$ cat src/rtl/branch_resolve_unit_pkg.sv
// Shared commit-side definitions: opcode encodings, address/data types and
// the control-flow classification helper used by the branch resolve unit.
package branch_resolve_unit_pkg;

  localparam int OPCODE_W = 7;
  localparam int ADDR_W   = 32;
  localparam int DATA_W   = 32;

  typedef logic [OPCODE_W-1:0] opcode_t;
  typedef logic [ADDR_W-1:0]   addr_t;
  typedef logic [DATA_W-1:0]   data_t;

  localparam logic TRUE  = 1'b1;
  localparam logic FALSE = 1'b0;

  localparam opcode_t OPCODE_BR   = 7'b1100011;
  localparam opcode_t OPCODE_JAL  = 7'b1101111;
  localparam opcode_t OPCODE_JALR = 7'b1100111;

  typedef enum logic [1:0] {
    CF_NONE = 2'd0,
    CF_BR   = 2'd1,
    CF_JAL  = 2'd2,
    CF_JALR = 2'd3
  } cf_kind_t;

  function automatic cf_kind_t classify(input opcode_t opcode);
    cf_kind_t kind;
    case (opcode)
      OPCODE_BR:   kind = CF_BR;
      OPCODE_JAL:  kind = CF_JAL;
      OPCODE_JALR: kind = CF_JALR;
      default:     kind = CF_NONE;
    endcase
    return kind;
  endfunction

endpackage

$ cat src/rtl/branch_resolve_unit_sat_counter.sv
// Saturating up-counter with synchronous clear; holds at all-ones instead
// of wrapping so long-running statistics never read as small values.
module sat_counter #(
  parameter int WIDTH = 32
) (
  input  logic             clk,
  input  logic             inc,
  input  logic             clr,
  output logic [WIDTH-1:0] value
);

  always_ff @(posedge clk) begin
    if (clr) begin
      value <= '0;
    end else if (inc && (value != {WIDTH{1'b1}})) begin
      value <= value + WIDTH'(1);
    end
  end

endmodule

$ cat src/rtl/branch_resolve_unit.sv
// Commit-side branch resolution: predictor update, mispredict rollback,
// flush-window backpressure and saturating branch/mispredict statistics.
module branch_resolve_unit
  import branch_resolve_unit_pkg::*;
#(
  parameter int FLUSH_CYCLES = 2,
  parameter int CNT_WIDTH    = 32
) (
  input  logic                 clk,
  input  logic                 rst,
  input  logic                 commit_valid,
  output logic                 commit_ready,
  input  logic [OPCODE_W-1:0]  commit_opcode,
  input  logic [ADDR_W-1:0]    commit_pc,
  input  logic                 commit_pred_jump,
  input  logic                 commit_actual_jump,
  input  logic [ADDR_W-1:0]    commit_next_pc,
  output logic                 ena_to_pred,
  output logic                 hit_to_pred,
  output logic [ADDR_W-1:0]    pc_to_pred,
  output logic                 rollback,
  output logic [ADDR_W-1:0]    rollback_pc,
  output logic [CNT_WIDTH-1:0] branch_cnt,
  output logic [CNT_WIDTH-1:0] miss_cnt
);

  typedef enum logic {
    IDLE  = 1'b0,
    FLUSH = 1'b1
  } state_t;

  localparam logic [3:0] FLUSH_LOAD = 4'(FLUSH_CYCLES);

  state_t     state;
  logic [3:0] flush_cnt;
  cf_kind_t   kind;
  logic       accept;
  logic       br_accept;
  logic       mispredict;

  always_comb begin
    kind       = classify(commit_opcode);
    accept     = commit_valid & commit_ready;
    br_accept  = accept & (kind == CF_BR);
    // JAL is always predicted taken and JALR always not taken, so the
    // prediction inputs only matter for conditional branches.
    mispredict = accept & (((kind == CF_BR) & (commit_pred_jump != commit_actual_jump))
                           | (kind == CF_JALR));
  end

  always_ff @(posedge clk) begin
    if (rst) begin
      state        <= IDLE;
      flush_cnt    <= '0;
      commit_ready <= TRUE;
      ena_to_pred  <= FALSE;
      hit_to_pred  <= FALSE;
      pc_to_pred   <= '0;
      rollback     <= FALSE;
      rollback_pc  <= '0;
    end else begin
      ena_to_pred <= br_accept;
      hit_to_pred <= br_accept & commit_actual_jump;
      pc_to_pred  <= br_accept ? commit_pc : '0;
      rollback    <= mispredict;
      rollback_pc <= mispredict ? commit_next_pc : '0;

      if (state == IDLE) begin
        if (mispredict) begin
          state        <= FLUSH;
          flush_cnt    <= FLUSH_LOAD;
          commit_ready <= FALSE;
        end
      end else begin
        // The cycle carrying the rollback pulse is already the first flush cycle.
        if (flush_cnt <= 4'd1) begin
          state        <= IDLE;
          flush_cnt    <= '0;
          commit_ready <= TRUE;
        end else begin
          flush_cnt <= flush_cnt - 4'd1;
        end
      end
    end
  end

  sat_counter #(.WIDTH(CNT_WIDTH)) u_branch_cnt (
    .clk   (clk),
    .inc   (br_accept),
    .clr   (rst),
    .value (branch_cnt)
  );

  sat_counter #(.WIDTH(CNT_WIDTH)) u_miss_cnt (
    .clk   (clk),
    .inc   (mispredict),
    .clr   (rst),
    .value (miss_cnt)
  );

endmodule
$ cat config.mk
export PLATFORM = asap7
export DESIGN_NAME = branch_resolve_unit
export DESIGN_NICKNAME = d
export VERILOG_FILES = /design/src/rtl/branch_resolve_unit_pkg.sv /design/src/rtl/branch_resolve_unit_sat_counter.sv /design/src/rtl/branch_resolve_unit.sv
export SDC_FILE = /design/constraint.sdc
export NUM_CORES = 1
export LEC_CHECK = 0
export BUFFER_PORTS_ARGS = -buffer_cell BUFx2_ASAP7_75t_R
export CELL_PAD_IN_SITES_DETAIL_PLACEMENT = 0
export CELL_PAD_IN_SITES_GLOBAL_PLACEMENT = 1
export CORE_MARGIN = 3
export CORE_UTILIZATION = 36
export CORNER = BC
export DETAILED_ROUTE_END_ITERATION = 8
export GPL_TIMING_DRIVEN = 0
export PLACE_DENSITY = 0.79
export SETUP_SLACK_MARGIN = 2.0
export SLEW_MARGIN = 20
export SYNTH_ARGS = -nofsm -noshare
export SYNTH_HDL_FRONTEND = slang
export SYNTH_SLANG_ARGS = --single-unit
$ cat constraint.sdc
# times in ps, capacitances in fF
create_clock -name clk -period 250 [get_ports clk]
set_input_delay 12.5 -clock clk [delete_from_list [all_inputs] [get_ports clk]]
set_output_delay 12.5 -clock clk [all_outputs]
set_load 10 [all_outputs]
Yosys cells after proc, flatten, opt, wreduce, memory -nomap -nowiden
Index checks and enable logic that the tools add are counted.
Widths: inputs -> output; s select.
{ "totals": {"in_bits": 76, "elab_cells": 47, "out_inout_bits": 132, "ff_bits": 137} }
{ "classes": {"mux": 10, "n_addsub": 3, "eq_ne": 9, "order_cmp": 1, "reduce_logical": 6, "bitwise": 8} }
{ "ops": {"columns": ["op", "n"], "rows": [
  ["$add 32x1->32 const B", 2],
  ["$ne 32x32->1 const B", 2],
  ["$eq 7x7->1 const B", 3],
  ["$mux 4", 3],
  ["$mux 1", 6],
  ["$pmux 2 s3", 1],
  ["$and 1x1->1", 5],
  ["$le 4x1->1 const B", 1],
  ["$reduce_or 2->1", 2],
  ["$sub 4x1->4 const B", 1],
  ["$eq 2x1->1 const B", 1],
  ["$eq 2x2->1 const B", 1],
  ["$logic_and 1x1->1", 2],
  ["$ne 2x1->1 const B", 1],
  ["$not 1->1", 2],
  ["$reduce_and 2->1", 1],
  ["$reduce_bool 2->1", 1],
  ["$ne 1x1->1", 1],
  ["$or 1x1->1", 1]
]} }

Longest topological paths before layout
Gate-level depths: netlist of run 1.
{ "logic_depth": {"depth_word": 8, "ltp_mapped": 7, "mapped_depth_nobuf": 6} }

Modules after synthesis
From an unflattened synthesis of run 1, not the netlist that was laid out.
{ "hier_totals": {"cells_unflattened": 646, "hier_area_um2": 84.899} }
{ "modules_own_cells": {"columns": ["module", "n_inst", "cells_per_inst", "seq_area_each_um2", "area_per_inst_um2"], "rows": [
  ["sat_counter", 2, 198, 9.331, 24.903],
  ["branch_resolve_unit", 1, 250, 21.287, 35.094]
]} }

Worst setup path after synthesis of run 1
No wires, ideal clock.
{ "synth_timing": {"path_type": "register to register", "startpoint": "register u_miss_cnt.value[8]", "endpoint": "register u_miss_cnt.value[10]", "period_less_slack_ps": 245.9, "path_buffers": 1, "slack_ps": 4.1, "setup_ps": 15.0, "t_arrival_ps": 230.8, "path_stages_with_launch": 8, "required_ps": 235.0, "path_cell_list": "DFFHQNx1 > INVx1 > AND5x1 > AND5x1 > BUFx2 > OR4x1 > XNOR2x2 > AND2x2"} }
{ "synth_via": {"elab_chain_len": 2, "word_cells_on_any_way": 3, "classes_between": "add/sub: 1; eq/ne: 1; reduce/logical: 1"} }
{ "synth_rtl": {"columns": ["item", "line", "source"], "rows": [
  ["start: declaration", "branch_resolve_unit_sat_counter.sv:9", "output logic [WIDTH-1:0] value"],
  ["start signal: assignment", "branch_resolve_unit_sat_counter.sv:16", "value <= value + WIDTH'(1);"],
  ["branches (longest 2 deep; another with $add 32x1->32)", null, null]
]} }
Several ways; the timed one is not identified.
A chain may end at the register's enable or synchronous reset.

Worst setup path after layout of run 1
{ "layout_timing": {"startpoint": "register u_branch_cnt.value[12]", "endpoint": "register u_branch_cnt.value[29]"} }
{ "layout_via": {"elab_chain_len": 2, "word_cells_on_any_way": 3, "classes_between": "add/sub: 1; eq/ne: 1; reduce/logical: 1"} }
{ "layout_rtl": {"columns": ["item", "line"], "rows": [
  ["start: declaration", "branch_resolve_unit_sat_counter.sv:9"],
  ["start signal: assignment", "branch_resolve_unit_sat_counter.sv:16"],
  ["branches (longest 2 deep; another with $add 32x1->32)", null]
]} }
Several ways; the timed one is not identified.

==> results of run 1 <==
-- final timing paths --
check                         startpoint                endpoint  slack, ps  cells past startpoint
hold reg to reg   u_branch_cnt.value[31]  u_branch_cnt.value[31]         40                      1
hold / removal        commit_actual_jump             hit_to_pred          3                      5
setup / recovery  u_branch_cnt.value[12]  u_branch_cnt.value[29]          5                      6
setup reg to reg  u_branch_cnt.value[12]  u_branch_cnt.value[29]          5                      6
-- layer usage --
metal	wire length [um]	share of wire [%]	track usage (%)
M2	973	36	14.3
M3	1160	42	12.1
M4	442	16	4.79
M5	149	5.5	2.61
M6	0	0	0
M7	0	0	0
-- metrics by stage --
stage               TNS [ps]  utilization [%]  hold WS (ps)  area [um2]
CTS                        0             55.3         -15.6         121
global placement       -2.91             45.5          27.5        99.2
floorplan                  0                -          15.5        81.1
detailed placement     -4.47             45.5          27.5        99.2
global route               0             57.8         0.691         126
finish                     0             57.8          2.54         126
-- sequential cells by signal, indices dropped and copies added (netlist names) --
register,cells
state,1
rollback,1
ena_to_pred,1
pc_to_pred,32
rollback_pc,32
hit_to_pred,1
flush_cnt,4
u_branch_cnt.value,32
u_miss_cnt.value,32
commit_ready,1
-- cells in the mapped netlist --
cell | instances | area share [%]
XNOR2x1_ASAP7_75t_R | 1 | 0.22
DFFHQNx1_ASAP7_75t_R | 137 | 49
NAND3x1_ASAP7_75t_R | 1 | 0.20
AO31x2_ASAP7_75t_R | 1 | 0.29
OA211x2_ASAP7_75t_R | 3 | 0.43
AOI221x1_ASAP7_75t_R | 1 | 0.25
XNOR2x2_ASAP7_75t_R | 20 | 4.0
OR4x2_ASAP7_75t_R | 5 | 0.72
OR5x1_ASAP7_75t_R | 7 | 1.0
OA21x2_ASAP7_75t_R | 4 | 0.50
OR3x2_ASAP7_75t_R | 2 | 0.25
AO32x1_ASAP7_75t_R | 1 | 0.14
OR3x1_ASAP7_75t_R | 34 | 3.7
NAND2x1_ASAP7_75t_R | 25 | 2.7
BUFx2_ASAP7_75t_R | 17 | 1.5
AO21x1_ASAP7_75t_R | 12 | 1.3
OR2x2_ASAP7_75t_R | 11 | 1.2
NOR3x1_ASAP7_75t_R | 3 | 0.59
OR3x4_ASAP7_75t_R | 3 | 0.49
AND2x2_ASAP7_75t_R | 91 | 9.8
OAI21x1_ASAP7_75t_R | 12 | 1.7
AND3x2_ASAP7_75t_R | 1 | 0.13
AND5x1_ASAP7_75t_R | 6 | 0.86
AOI21x1_ASAP7_75t_R | 5 | 0.72
INVx1_ASAP7_75t_R | 143 | 7.7
AND3x1_ASAP7_75t_R | 42 | 4.5
XOR2x2_ASAP7_75t_R | 1 | 0.20
NOR2x1_ASAP7_75t_R | 12 | 1.3
OR4x1_ASAP7_75t_R | 32 | 4.0
AND4x1_ASAP7_75t_R | 2 | 0.25
-- kinds of logic after synthesis --
family,Yosys count,synth area share [%]
AOI/OAI and AO/OA,39,5.36
xor gates and xnor gates,22,4.37
buffers and inverters,160,9.25
DFF,137,49.3
and+or+nand+nor,277,31.7
-- critical path, stage by stage, from the launching register on --
cell and delay [ps]:
DFFHQNx2_ASAP7_75t_R 48, OR4x1_ASAP7_75t_R 36, OR4x1_ASAP7_75t_R 36, OR4x2_ASAP7_75t_R 42, OR4x2_ASAP7_75t_R 40, OR3x1_ASAP7_75t_R 22, AND3x2_ASAP7_75t_R 13
-- report_power, final --
group          internal (uW)  switching (uW)  total, uW
Sequential               827           0.327        828
Combinational           85.9            46.5        132
Clock                    554             411        965
Total                   1470             458       1930
-- cell type report --
type	instances	area, um2
Fill cell	1002	92.0
Sequential cell	137	40.0
Timing Repair Buffer	477	34.9
Multi-Input combinational cell	338	33.7
Inverter	143	6.25
Clock buffer	20	4.48
Tap cell	108	3.15
Clock inverter	12	2.43
Buffer	17	1.25
-- repair_timing --
action                                  in CTS  in global routing
resized for setup                            0                  5
hold endpoints to repair                    74                 51
endpoints found under the setup margin       2                 40
gates cloned                                 0                  0
hold buffers                               197                 67
setup buffers                                2                  5
pin swaps                                    1                  2
==> Implementation_results.wiki, run 1 <==
{| class="wikitable"
! Metric !! Value
|-
| Commonest cells after routing, fill and taps aside || BUFx2_ASAP7_75t_R (486), INVx1_ASAP7_75t_R (143), DFFHQNx1_ASAP7_75t_R (135)
|-
| Worst-case setup slack after placement || -2.52 ps
|-
| Share of cells above drive strength 1 || about three fifths
|-
| Outcome || finished, final reports clean
|-
| Cell row count || 54
|-
| Critical setup path kind || reg2reg
|-
| Total CTS buffers || 17
|-
| Final-report max-slew violation count || 0
|-
| Slew at the pin closest to its max-slew limit || 52.1 ps
|-
| Placed cell count || 949
|-
| I/O pin total || 208
|-
| Syn Nets || 711
|-
| Weighted congestion reported at the end of routability-driven placement || 0.534
|-
| Final Cycle Share || 98.2%
|-
| Pwr Density || 15300 mW/mm2
|-
| Hold crit path type || in2reg
|-
| Core Area || 218 um2
|-
| Critical path fanouts, max || 7
|-
| Die width || 21.0 um
|-
| Post-DP HPWL || 1840 um
|-
| Port buffer count || 206
|-
| Number of DRC violations after detailed-routing iteration 0 || 149
|-
| Initial core utilization || 37.2%
|-
| Final global-route overflow total || 0
|-
| Longest Clk Path Bufs || 2
|-
| Max-Cap Viols || 0
|-
| Category of the worst setup path capture point || flop
|-
| Setup repair after global routing missed its margin || false
|-
| Pin count of the biggest net entering global routing || 17
|-
| Routed Wire Length || about 2700 um
|-
| Summed instance area of the synthesized netlist || 81.1 um2
|-
| Fin. Hold Viols || 0
|-
| Remaining max-slew budget at the tightest pin || 83.7%
|-
| Die Area || 441 um2
|-
| Startpoint type of the worst setup path || flop
|-
| Clock skew || 4.28 ps
|-
| Final worst setup slack || 4.54 ps
|-
| Count of non-filler cells in the finished layout || 1252
|-
| DRC || 0
|-
| Peak supply drop || 0.00536 V
|-
| Final setup violation count || 0
|-
| Count of TritonRoute iterations in the first routing pass || 4
|-
| Count of distinct cell types in the synthesized netlist || 30
|-
| Clock slew at the register clock pins of the worst setup and hold paths || about 13 ps
|-
| Gate Count Post-Synth || 635
|-
| Arr. time, crit path || 302 ps
|-
| Global-route wire length before repair || 3770 um
|-
| Mean instance size in the synthesized netlist || 0.128 um2
|-
| Synth Register Bits || 137
|-
| Average detailed-routed wire length per instance || 2.17 um
|-
| Most frequent standard cell in the layout excluding fill and tap cells || BUFx2_ASAP7_75t_R
|-
| Antenna Diode Count || 0
|-
| Clock latency of the later-clocked register in the worst-skew pair || 62 ps
|-
| Aggregate global-route resource usage || about 6.9%
|-
| Antenna Nets Post-Route || 0
|-
| Number of nets at the end of the flow || 1207
|-
| Die Ht || 21.0 um
|-
| Sink Count || approximately 140
|-
| CTS tree || done
|-
| Warnings, synthesis || 1
|-
| Area growth syn-to-layout || 55.6%
|-
| Final Power || 1930 uW
|-
| Clock tree root buffer cell || BUFx4_ASAP7_75t_R
|-
| Register area share after synthesis || 49.3%
|-
| Vias in the first global route || around 6700
|-
| Maximum level of the CTS H-tree || 4
|-
| Final period demand of the worst path || 245 ps
|-
| Max Clk Rate || 4070 MHz
|-
| Static Leakage || 0.0830 uW
|-
| Via count of the routed design || approximately 7400
|-
| Required time worst endpoint || 306 ps
|-
| Detailed-route vias per instance || 5.88
|}
Note: power is estimated with default switching activity, not from simulation.
==> inputs of run 2 (changes only) <==
- CELL_PAD_IN_SITES_DETAIL_PLACEMENT: 0 -> 2
- CELL_PAD_IN_SITES_GLOBAL_PLACEMENT: 1 -> 2
- CORE_UTILIZATION: 36 -> 29
==> run 2 against run 1 <==
- routed wire length grew 38%
- first-iteration DRC count shrank 20%
- critical path type unchanged
- sequential share of layout area grew 0.20 points
- final cell count grew 0.48%
- via count grew 3.9%
- clock-buffer cell count grew 1
- setup slack is essentially flat
- clock power shrank 0.9%
- largest cell class unchanged
==> Implementation_results.wiki, run 2 (synthesized netlist as in run 1, its figures left out) <==
{| class="wikitable"
! Metric !! Value
|-
| Outcome || finished, final reports clean
|-
| Top Usage Layer GRT || M3
|-
| Clock slew at the register clock pins of the worst setup and hold paths || 14 ps (about the same)
|-
| Die Ht || 22.7 um (+8.2%)
|-
| M4 global-route usage || 4.33% (-0.46 points)
|-
| Startpoint type of the worst setup path || flop
|-
| Longest Clk Path Bufs || 2 (unchanged)
|-
| Number of DRC violations after detailed-routing iteration 0 || 119 (-20%)
|-
| Final hold slack || 1.64 ps (-0.898 ps)
|-
| Average detailed-routed wire length per instance || 2.98 um (+37%)
|-
| Post-DP HPWL || 2110 um (+15%)
|-
| Cell area after placement || 99.6 um2 (+0.41%)
|-
| Depth of the worst hold-timing path || 5 (unchanged)
|-
| Final setup violation count || 0 (unchanged)
|-
| Final-report max-slew violation count || 0 (unchanged)
|-
| Count of fill cells added during filler insertion || 1907 (+90%)
|-
| Slew at the pin closest to its max-slew limit || 54.2 ps (+2.18 ps)
|-
| Pin count of the biggest net entering global routing || 17 (unchanged)
|-
| Total negative slack for setup checks || 0 ps (unchanged)
|-
| Fin. Hold Viols || 0 (unchanged)
|-
| Setup repair after global routing missed its margin || true
|-
| Peak supply drop || 0.00664 V (+24%)
|-
| Final Cycle Share || 98.2% (about the same)
|-
| Via count of the routed design || 7647 (+3.9%)
|-
| Arr. time, crit path || 302 ps (about the same)
|-
| Sequential share of power || 43.1% (about the same)
|-
| Clock latency of the later-clocked register in the worst-skew pair || 64 ps (about the same)
|-
| Share of cells above drive strength 1 || 58.6% (-0.11 points)
|-
| CTS tree || done
|-
| Cell row count || 61 (+13%)
|-
| Sw frac || 23.7% (-0.042 points)
|-
| Vias in the first global route || 7395 (+10%)
|-
| Clock skew || 5.56 ps (+1.28 ps)
|-
| Static Leakage || 0.0823 uW (-0.76%)
|-
| I/O pin total || 208 (unchanged)
|-
| Detailed-route vias per instance || 6.08 (+3.4%)
|-
| Number of nets at the end of the flow || 1199 (-0.66%)
|-
| Final period demand of the worst path || 245 ps (+0.00280 ps)
|-
| Count of TritonRoute iterations in the first routing pass || 4 (unchanged)
|-
| Clock share of power || 49.8% (-0.3 points)
|-
| Commonest cells after routing, fill and taps aside || BUFx2_ASAP7_75t_R (480), INVx1_ASAP7_75t_R (143), DFFHQNx1_ASAP7_75t_R (134)
|-
| Remaining max-slew budget at the tightest pin || 83.1% (-0.68 points)
|-
| Total CTS buffers || 17 (unchanged)
|-
| Int Pwr || 1460 uW (-0.31%)
|-
| Register cell area after layout || 40.0 um2 (about the same)
|-
| Aggregate global-route resource usage || 7.44% (+0.58 points)
|-
| Final cell area excluding filler cells || 125 um2 (-0.58%)
|-
| Initial core utilization || 29.5% (-7.7 points)
|-
| Critical setup path kind || reg2reg
|-
| Pwr Density || 15300 mW/mm2 (+0.21%)
|-
| Die Area || 516 um2 (+17%)
|-
| Core Area || 275 um2 (+26%)
|-
| DRC || 0 (unchanged)
|-
| Register-to-Register Path Depth || 6 (unchanged)
|-
| Critical path fanouts, max || 7 (unchanged)
|-
| Max-Cap Viols || 0 (unchanged)
|-
| Sw Pwr || 456 uW (-0.54%)
|-
| Weighted congestion reported at the end of routability-driven placement || 0.516 (-3.4%)
|-
| Area growth syn-to-layout || 54.7%
|-
| Maximum level of the CTS H-tree || 4 (unchanged)
|-
| Die width || 22.7 um (+8.2%)
|-
| Area used by multi-input combinational logic || 33.7 um2 (about the same)
|-
| Required time worst endpoint || 306 ps (about the same)
|-
| Sink Count || 137 (unchanged)
|-
| Final Power || 1920 uW (-0.37%)
|-
| Global-route wire length before repair || 4670 um (+24%)
|-
| Clock tree root buffer cell || BUFx4_ASAP7_75t_R
|-
| Worst reg2reg setup slack || 5 ps (about the same)
|-
| Category of the worst setup path capture point || flop
|-
| Final global-route overflow total || 0 (unchanged)
|-
| Max Clk Rate || 4070 MHz (about the same)
|-
| Routed Wire Length || 3750 um (+38%)
|-
| Most frequent standard cell in the layout excluding fill and tap cells || BUFx2_ASAP7_75t_R
|-
| Port buffer count || 206 (unchanged)
|-
| Antenna Diode Count || 0 (unchanged)
|-
| Antenna Nets Post-Route || 0 (unchanged)
|-
| Hold crit path type || in2reg
|-
| M2 track demand over resource in global routing || 14.6% (+0.24 points)
|-
| M3 Track Usage GR || 15.0% (+2.9 points)
|-
| Part of the total power dissipated in combinational logic || 7.0% (about the same)
|}
## run 2: cell count changes in the layout (fill, tap and decap cells not counted), sizes merged
cell	previous run	this run
INV	150	151
BUF	514	507
CKINVDC	5	3
## run 2: final cells by class
type,instances,area share [%]
multi-input combinational,338,26.9
clock inverter,11,1.43
inverter,143,4.99
timing repair buffer,469,27.3
tap,122,2.84
sequential,137,31.9
buffer,17,1.01
clock buffer,21,3.63
## run 2: metal layers
metal | wire (um) | vias to the layer above | part of all wire (%)
M1 | - | 2981 | -
M2 | 1370 | 4194 | 36
M3 | 1790 | 362 | 48
M4 | 418 | 110 | 11
M5 | 170 | 0 | 4.5
M6 | 0 | 0 | 0
M7 | 0 | - | 0
## run 2: through the flow
stage / utilization [%] / setup WS [ps] / instances
6_report: 45.6 / 4.54 / 1258
5_1_grt: 45.6 / -0.711 / 1258
4_1_cts: 43.9 / 2.98 / 1197
3_5_place_dp: 36.3 / -2.40 / 963
3_3_place_gp: 36.3 / -1.57 / 963
2_1_floorplan: - / 4.12 / 635
## run 2: path summary, 6_finish.rpt
path                     startpoint                     end
max          u_branch_cnt.value[15]  u_branch_cnt.value[29]
min                    commit_pc[5]           pc_to_pred[5]
max reg2reg  u_branch_cnt.value[15]  u_branch_cnt.value[29]
min reg2reg  u_branch_cnt.value[31]  u_branch_cnt.value[31]
## run 2: critical path: stages (launching register included)
cell                  delay [ps]
DFFHQNx1_ASAP7_75t_R          46
OR4x1_ASAP7_75t_R             37
OR4x1_ASAP7_75t_R             36
OR4x2_ASAP7_75t_R             42
OR4x2_ASAP7_75t_R             40
OR3x1_ASAP7_75t_R             22
AND3x2_ASAP7_75t_R            13
## run 2: power by group through the flow
stage	registers [uW]	clock network [uW]	logic [uW]
after floorplan	855	0	18.6
after global placement	855	0	50.7
after detailed placement	855	0	51.4
after CTS	828	960	109
after global routing	827	985	140
final	828	956	135
## run 2: repair_timing
action,in CTS,in global routing
endpoints found under the setup margin,16,35
setup buffers,2,3
hold endpoints to repair,74,45
pin swaps,1,3
gates resized for setup,1,7
hold buffers,200,58
==> inputs of run 3 (changes only) <==
- CORE_MARGIN: 3 -> 1
==> run 3 against run 2 <==
- the flow now finishes with violations (hold timing)
- clock skew is 0.14 ps lower
- cell area down 0.66%
- critical path depth did not move
- utilization shrank 0.30 points
- final cell count shrank 1.0%
- flip-flop and latch count stayed put
- worst hold slack lost 2.2 ps
- die area fell by 32%
- first-iteration DRC count fell by 4.2%
- sequential share of layout area rose by 0.20 points
- clock power up 12%
- largest cell class unchanged
==> Implementation_results.wiki, run 3 (synthesized netlist as in run 1, its figures left out) <==
{| class="wikitable"
! Metric !! Value
|-
| Slowest-stage cell, CP || DFFHQNx2_ASAP7_75t_R
|-
| Category of the worst setup path capture point || flop
|-
| Die width || 18.7 um (-18%)
|-
| Worst reg2reg setup slack || 5 ps (about the same)
|-
| Setup repair after global routing missed its margin || true
|-
| Number of DRC violations after detailed-routing iteration 0 || 114 (-4.2%)
|-
| Sink Count || 137 (unchanged)
|-
| Final-report max-slew violation count || 0 (unchanged)
|-
| DRC || 0 (unchanged)
|-
| Die Ht || 18.7 um (-18%)
|-
| Aggregate global-route resource usage || 9.66% (+2.2 points)
|-
| Weighted congestion reported at the end of routability-driven placement || 0.535 (+3.8%)
|-
| Critical setup path kind || reg2reg
|-
| Max-Cap Viols || 0 (unchanged)
|-
| Final setup violation count || 0 (unchanged)
|-
| Antenna Diode Count || 0 (unchanged)
|-
| I/O pin total || 208 (unchanged)
|-
| Crit path cell chain || OR4x1 > OR4x1 > OR4x2 > OR4x2 > OAI21x1 > AND3x2
|-
| Pin count of the biggest net entering global routing || 17 (unchanged)
|-
| Beginning of the worst hold path || commit_pc[2]
|-
| Count of fill cells added during filler insertion || 1922 (+0.79%)
|-
| Vias in the first global route || 7357 (-0.51%)
|-
| Via count of the routed design || 7456 (-2.5%)
|-
| Count of TritonRoute iterations in the first routing pass || 3 (-1)
|-
| Clock slew at the register clock pins of the worst setup and hold paths || 12 ps (-2 ps)
|-
| Worst reg2reg startpoint || u_branch_cnt.value[12]
|-
| Antenna Nets Post-Route || 0 (unchanged)
|-
| Routed Wire Length || 3140 um (-16%)
|-
| Register-to-Register Path Depth || 6 (unchanged)
|-
| Max Clk Rate || 4080 MHz (+0.12%)
|-
| Biggest cell delay along the critical path || 49 ps (+3 ps)
|-
| Worst flop-to-flop path endpoint || u_branch_cnt.value[29]
|-
| Final global-route overflow total || 0 (unchanged)
|-
| Final cell area excluding filler cells || 125 um2 (-0.66%)
|-
| Maximum level of the CTS H-tree || 4 (unchanged)
|-
| Most frequent standard cell in the layout excluding fill and tap cells || BUFx2_ASAP7_75t_R
|-
| Final Power || 2030 uW (+5.7%)
|-
| Port buffer count || 206 (unchanged)
|-
| Required time worst endpoint || 305 ps (about the same)
|-
| Global-route wire length before repair || 4170 um (-11%)
|-
| Average detailed-routed wire length per instance || 2.53 um (-15%)
|-
| Final period demand of the worst path || 245 ps (-0.296 ps)
|-
| Peak supply drop || 0.00636 V (-4.2%)
|-
| CTS tree || done
|-
| Depth of the worst hold-timing path || 5 (unchanged)
|-
| Final hold slack || -0.523 ps (-2.16 ps)
|-
| Pwr Density || 16300 mW/mm2 (+6.4%)
|-
| Slew at the pin closest to its max-slew limit || 52.0 ps (-2.25 ps)
|-
| Cell row count || 61 (unchanged)
|-
| Clock tree root buffer cell || BUFx4_ASAP7_75t_R
|-
| Detailed-route vias per instance || 5.99 (-1.5%)
|-
| Post-DP HPWL || 1680 um (-21%)
|-
| Outcome || finished, violations left
|-
| Die Area || 350 um2 (-32%)
|-
| Static Leakage || 0.0824 uW (about the same)
|-
| Remaining max-slew budget at the tightest pin || 83.8% (+0.70 points)
|-
| Number of nets at the end of the flow || 1187 (-1.0%)
|-
| Cell area after placement || 99.6 um2 (unchanged)
|-
| Arr. time, crit path || 301 ps (about the same)
|-
| Violations in the final reports || hold timing
|-
| Core Area || 275 um2 (unchanged)
|-
| Commonest cells after routing, fill and taps aside || BUFx2_ASAP7_75t_R (469), INVx1_ASAP7_75t_R (143), DFFHQNx1_ASAP7_75t_R (135)
|-
| Clock skew || 5.42 ps (-0.142 ps)
|-
| Hold crit path type || in2reg
|-
| Longest Clk Path Bufs || 2 (unchanged)
|-
| Startpoint type of the worst setup path || flop
|-
| WHS Endpoint || pc_to_pred[2]
|-
| Area growth syn-to-layout || 53.7%
|-
| Total CTS buffers || 17 (unchanged)
|-
| Share of cells above drive strength 1 || 58.0% (-0.66 points)
|-
| Clock latency of the later-clocked register in the worst-skew pair || 64 ps (about the same)
|-
| Critical path fanouts, max || 7 (unchanged)
|-
| Final Cycle Share || 98.1% (-0.12 points)
|-
| Initial core utilization || 29.5% (unchanged)
|-
| Fin. Hold Viols || 1 (+1)
|}
[run 3: cell count changes in the layout (fill, tap and decap cells not counted), sizes merged]
cell	previous run	this run
CKINVDC	3	0
INV	151	147
BUF	507	501
[run 3: timing repair]
item | 4_1_cts | 5_1_grt
endpoints found under the hold margin | 74 | 40
pin swaps | 1 | 2
setup buffers | 1 | 3
hold buffers | 200 | 47
endpoints found under the setup margin | 2 | 36
resized for setup | 1 | 4
[run 3: cell type report]
| class | count | area, um2 | share of cell area (%) |
|---|---|---|---|
| Buffer | 17 | 1.25 | 1.01 |
| Clock buffer | 27 | 6.08 | 4.88 |
| Clock inverter | 4 | 0.365 | 0.293 |
| Inverter | 143 | 6.25 | 5.02 |
| Multi-Input combinational cell | 338 | 33.7 | 27.0 |
| Sequential cell | 137 | 40.0 | 32.1 |
| Tap cell | 122 | 3.56 | 2.86 |
| Timing Repair Buffer | 457 | 33.4 | 26.8 |
[run 3: worst max path at each step]
stage	from	endpoint	slack, ps	cells after the start
after floorplan	u_miss_cnt.value[8]	u_miss_cnt.value[10]	4	7
after global placement	u_branch_cnt.value[0]	u_branch_cnt.value[29]	-2	6
after detailed placement	u_branch_cnt.value[0]	u_branch_cnt.value[29]	-3	6
after CTS	u_branch_cnt.value[2]	u_branch_cnt.value[29]	2	6
after global routing	u_branch_cnt.value[12]	u_branch_cnt.value[29]	0.9	6
final	u_branch_cnt.value[12]	u_branch_cnt.value[29]	5	6
[run 3: critical path: cells and delay by family (launching register included)]
kind / cells / cell delay [ps]
simple gates: 5 / 174
flops: 1 / 49
compound gates: 1 / 11
[run 3: where the power goes]
part	leakage (uW)	internal [uW]	switching (uW)
logic	0.0536	81.9	47.9
clock network	0.00617	700	370
registers	0.0227	828	0.397
[run 3: per-stage QoR]
stage | std cells | worst slack [ps] | TNS (ps) | hold WS, ps | utilization, %
after CTS | 1195 | 2.03 | 0 | -14.8 | 43.9
after global routing | 1245 | 0.945 | 0 | -0.956 | 45.3
final | 1245 | 4.84 | 0 | -0.523 | 45.3
after global placement | 963 | -2.04 | -3.49 | 27.4 | 36.3
after floorplan | 635 | 4.12 | 0 | 15.5 | -
after detailed placement | 963 | -2.76 | -5.21 | 27.6 | 36.3
[run 3: layer usage]
| layer | track usage (%) | wire, um | vias to the layer above |
|---|---|---|---|
| M4 | 2.93 | 242 | 107 |
| M5 | 2.63 | 108 | 0 |
| M6 | 0 | 0 | 0 |
| M3 | 19.7 | 1530 | 360 |
| M1 | - | - | 2955 |
| M7 | 0 | 0 | - |
| M2 | 21.8 | 1270 | 4034 |
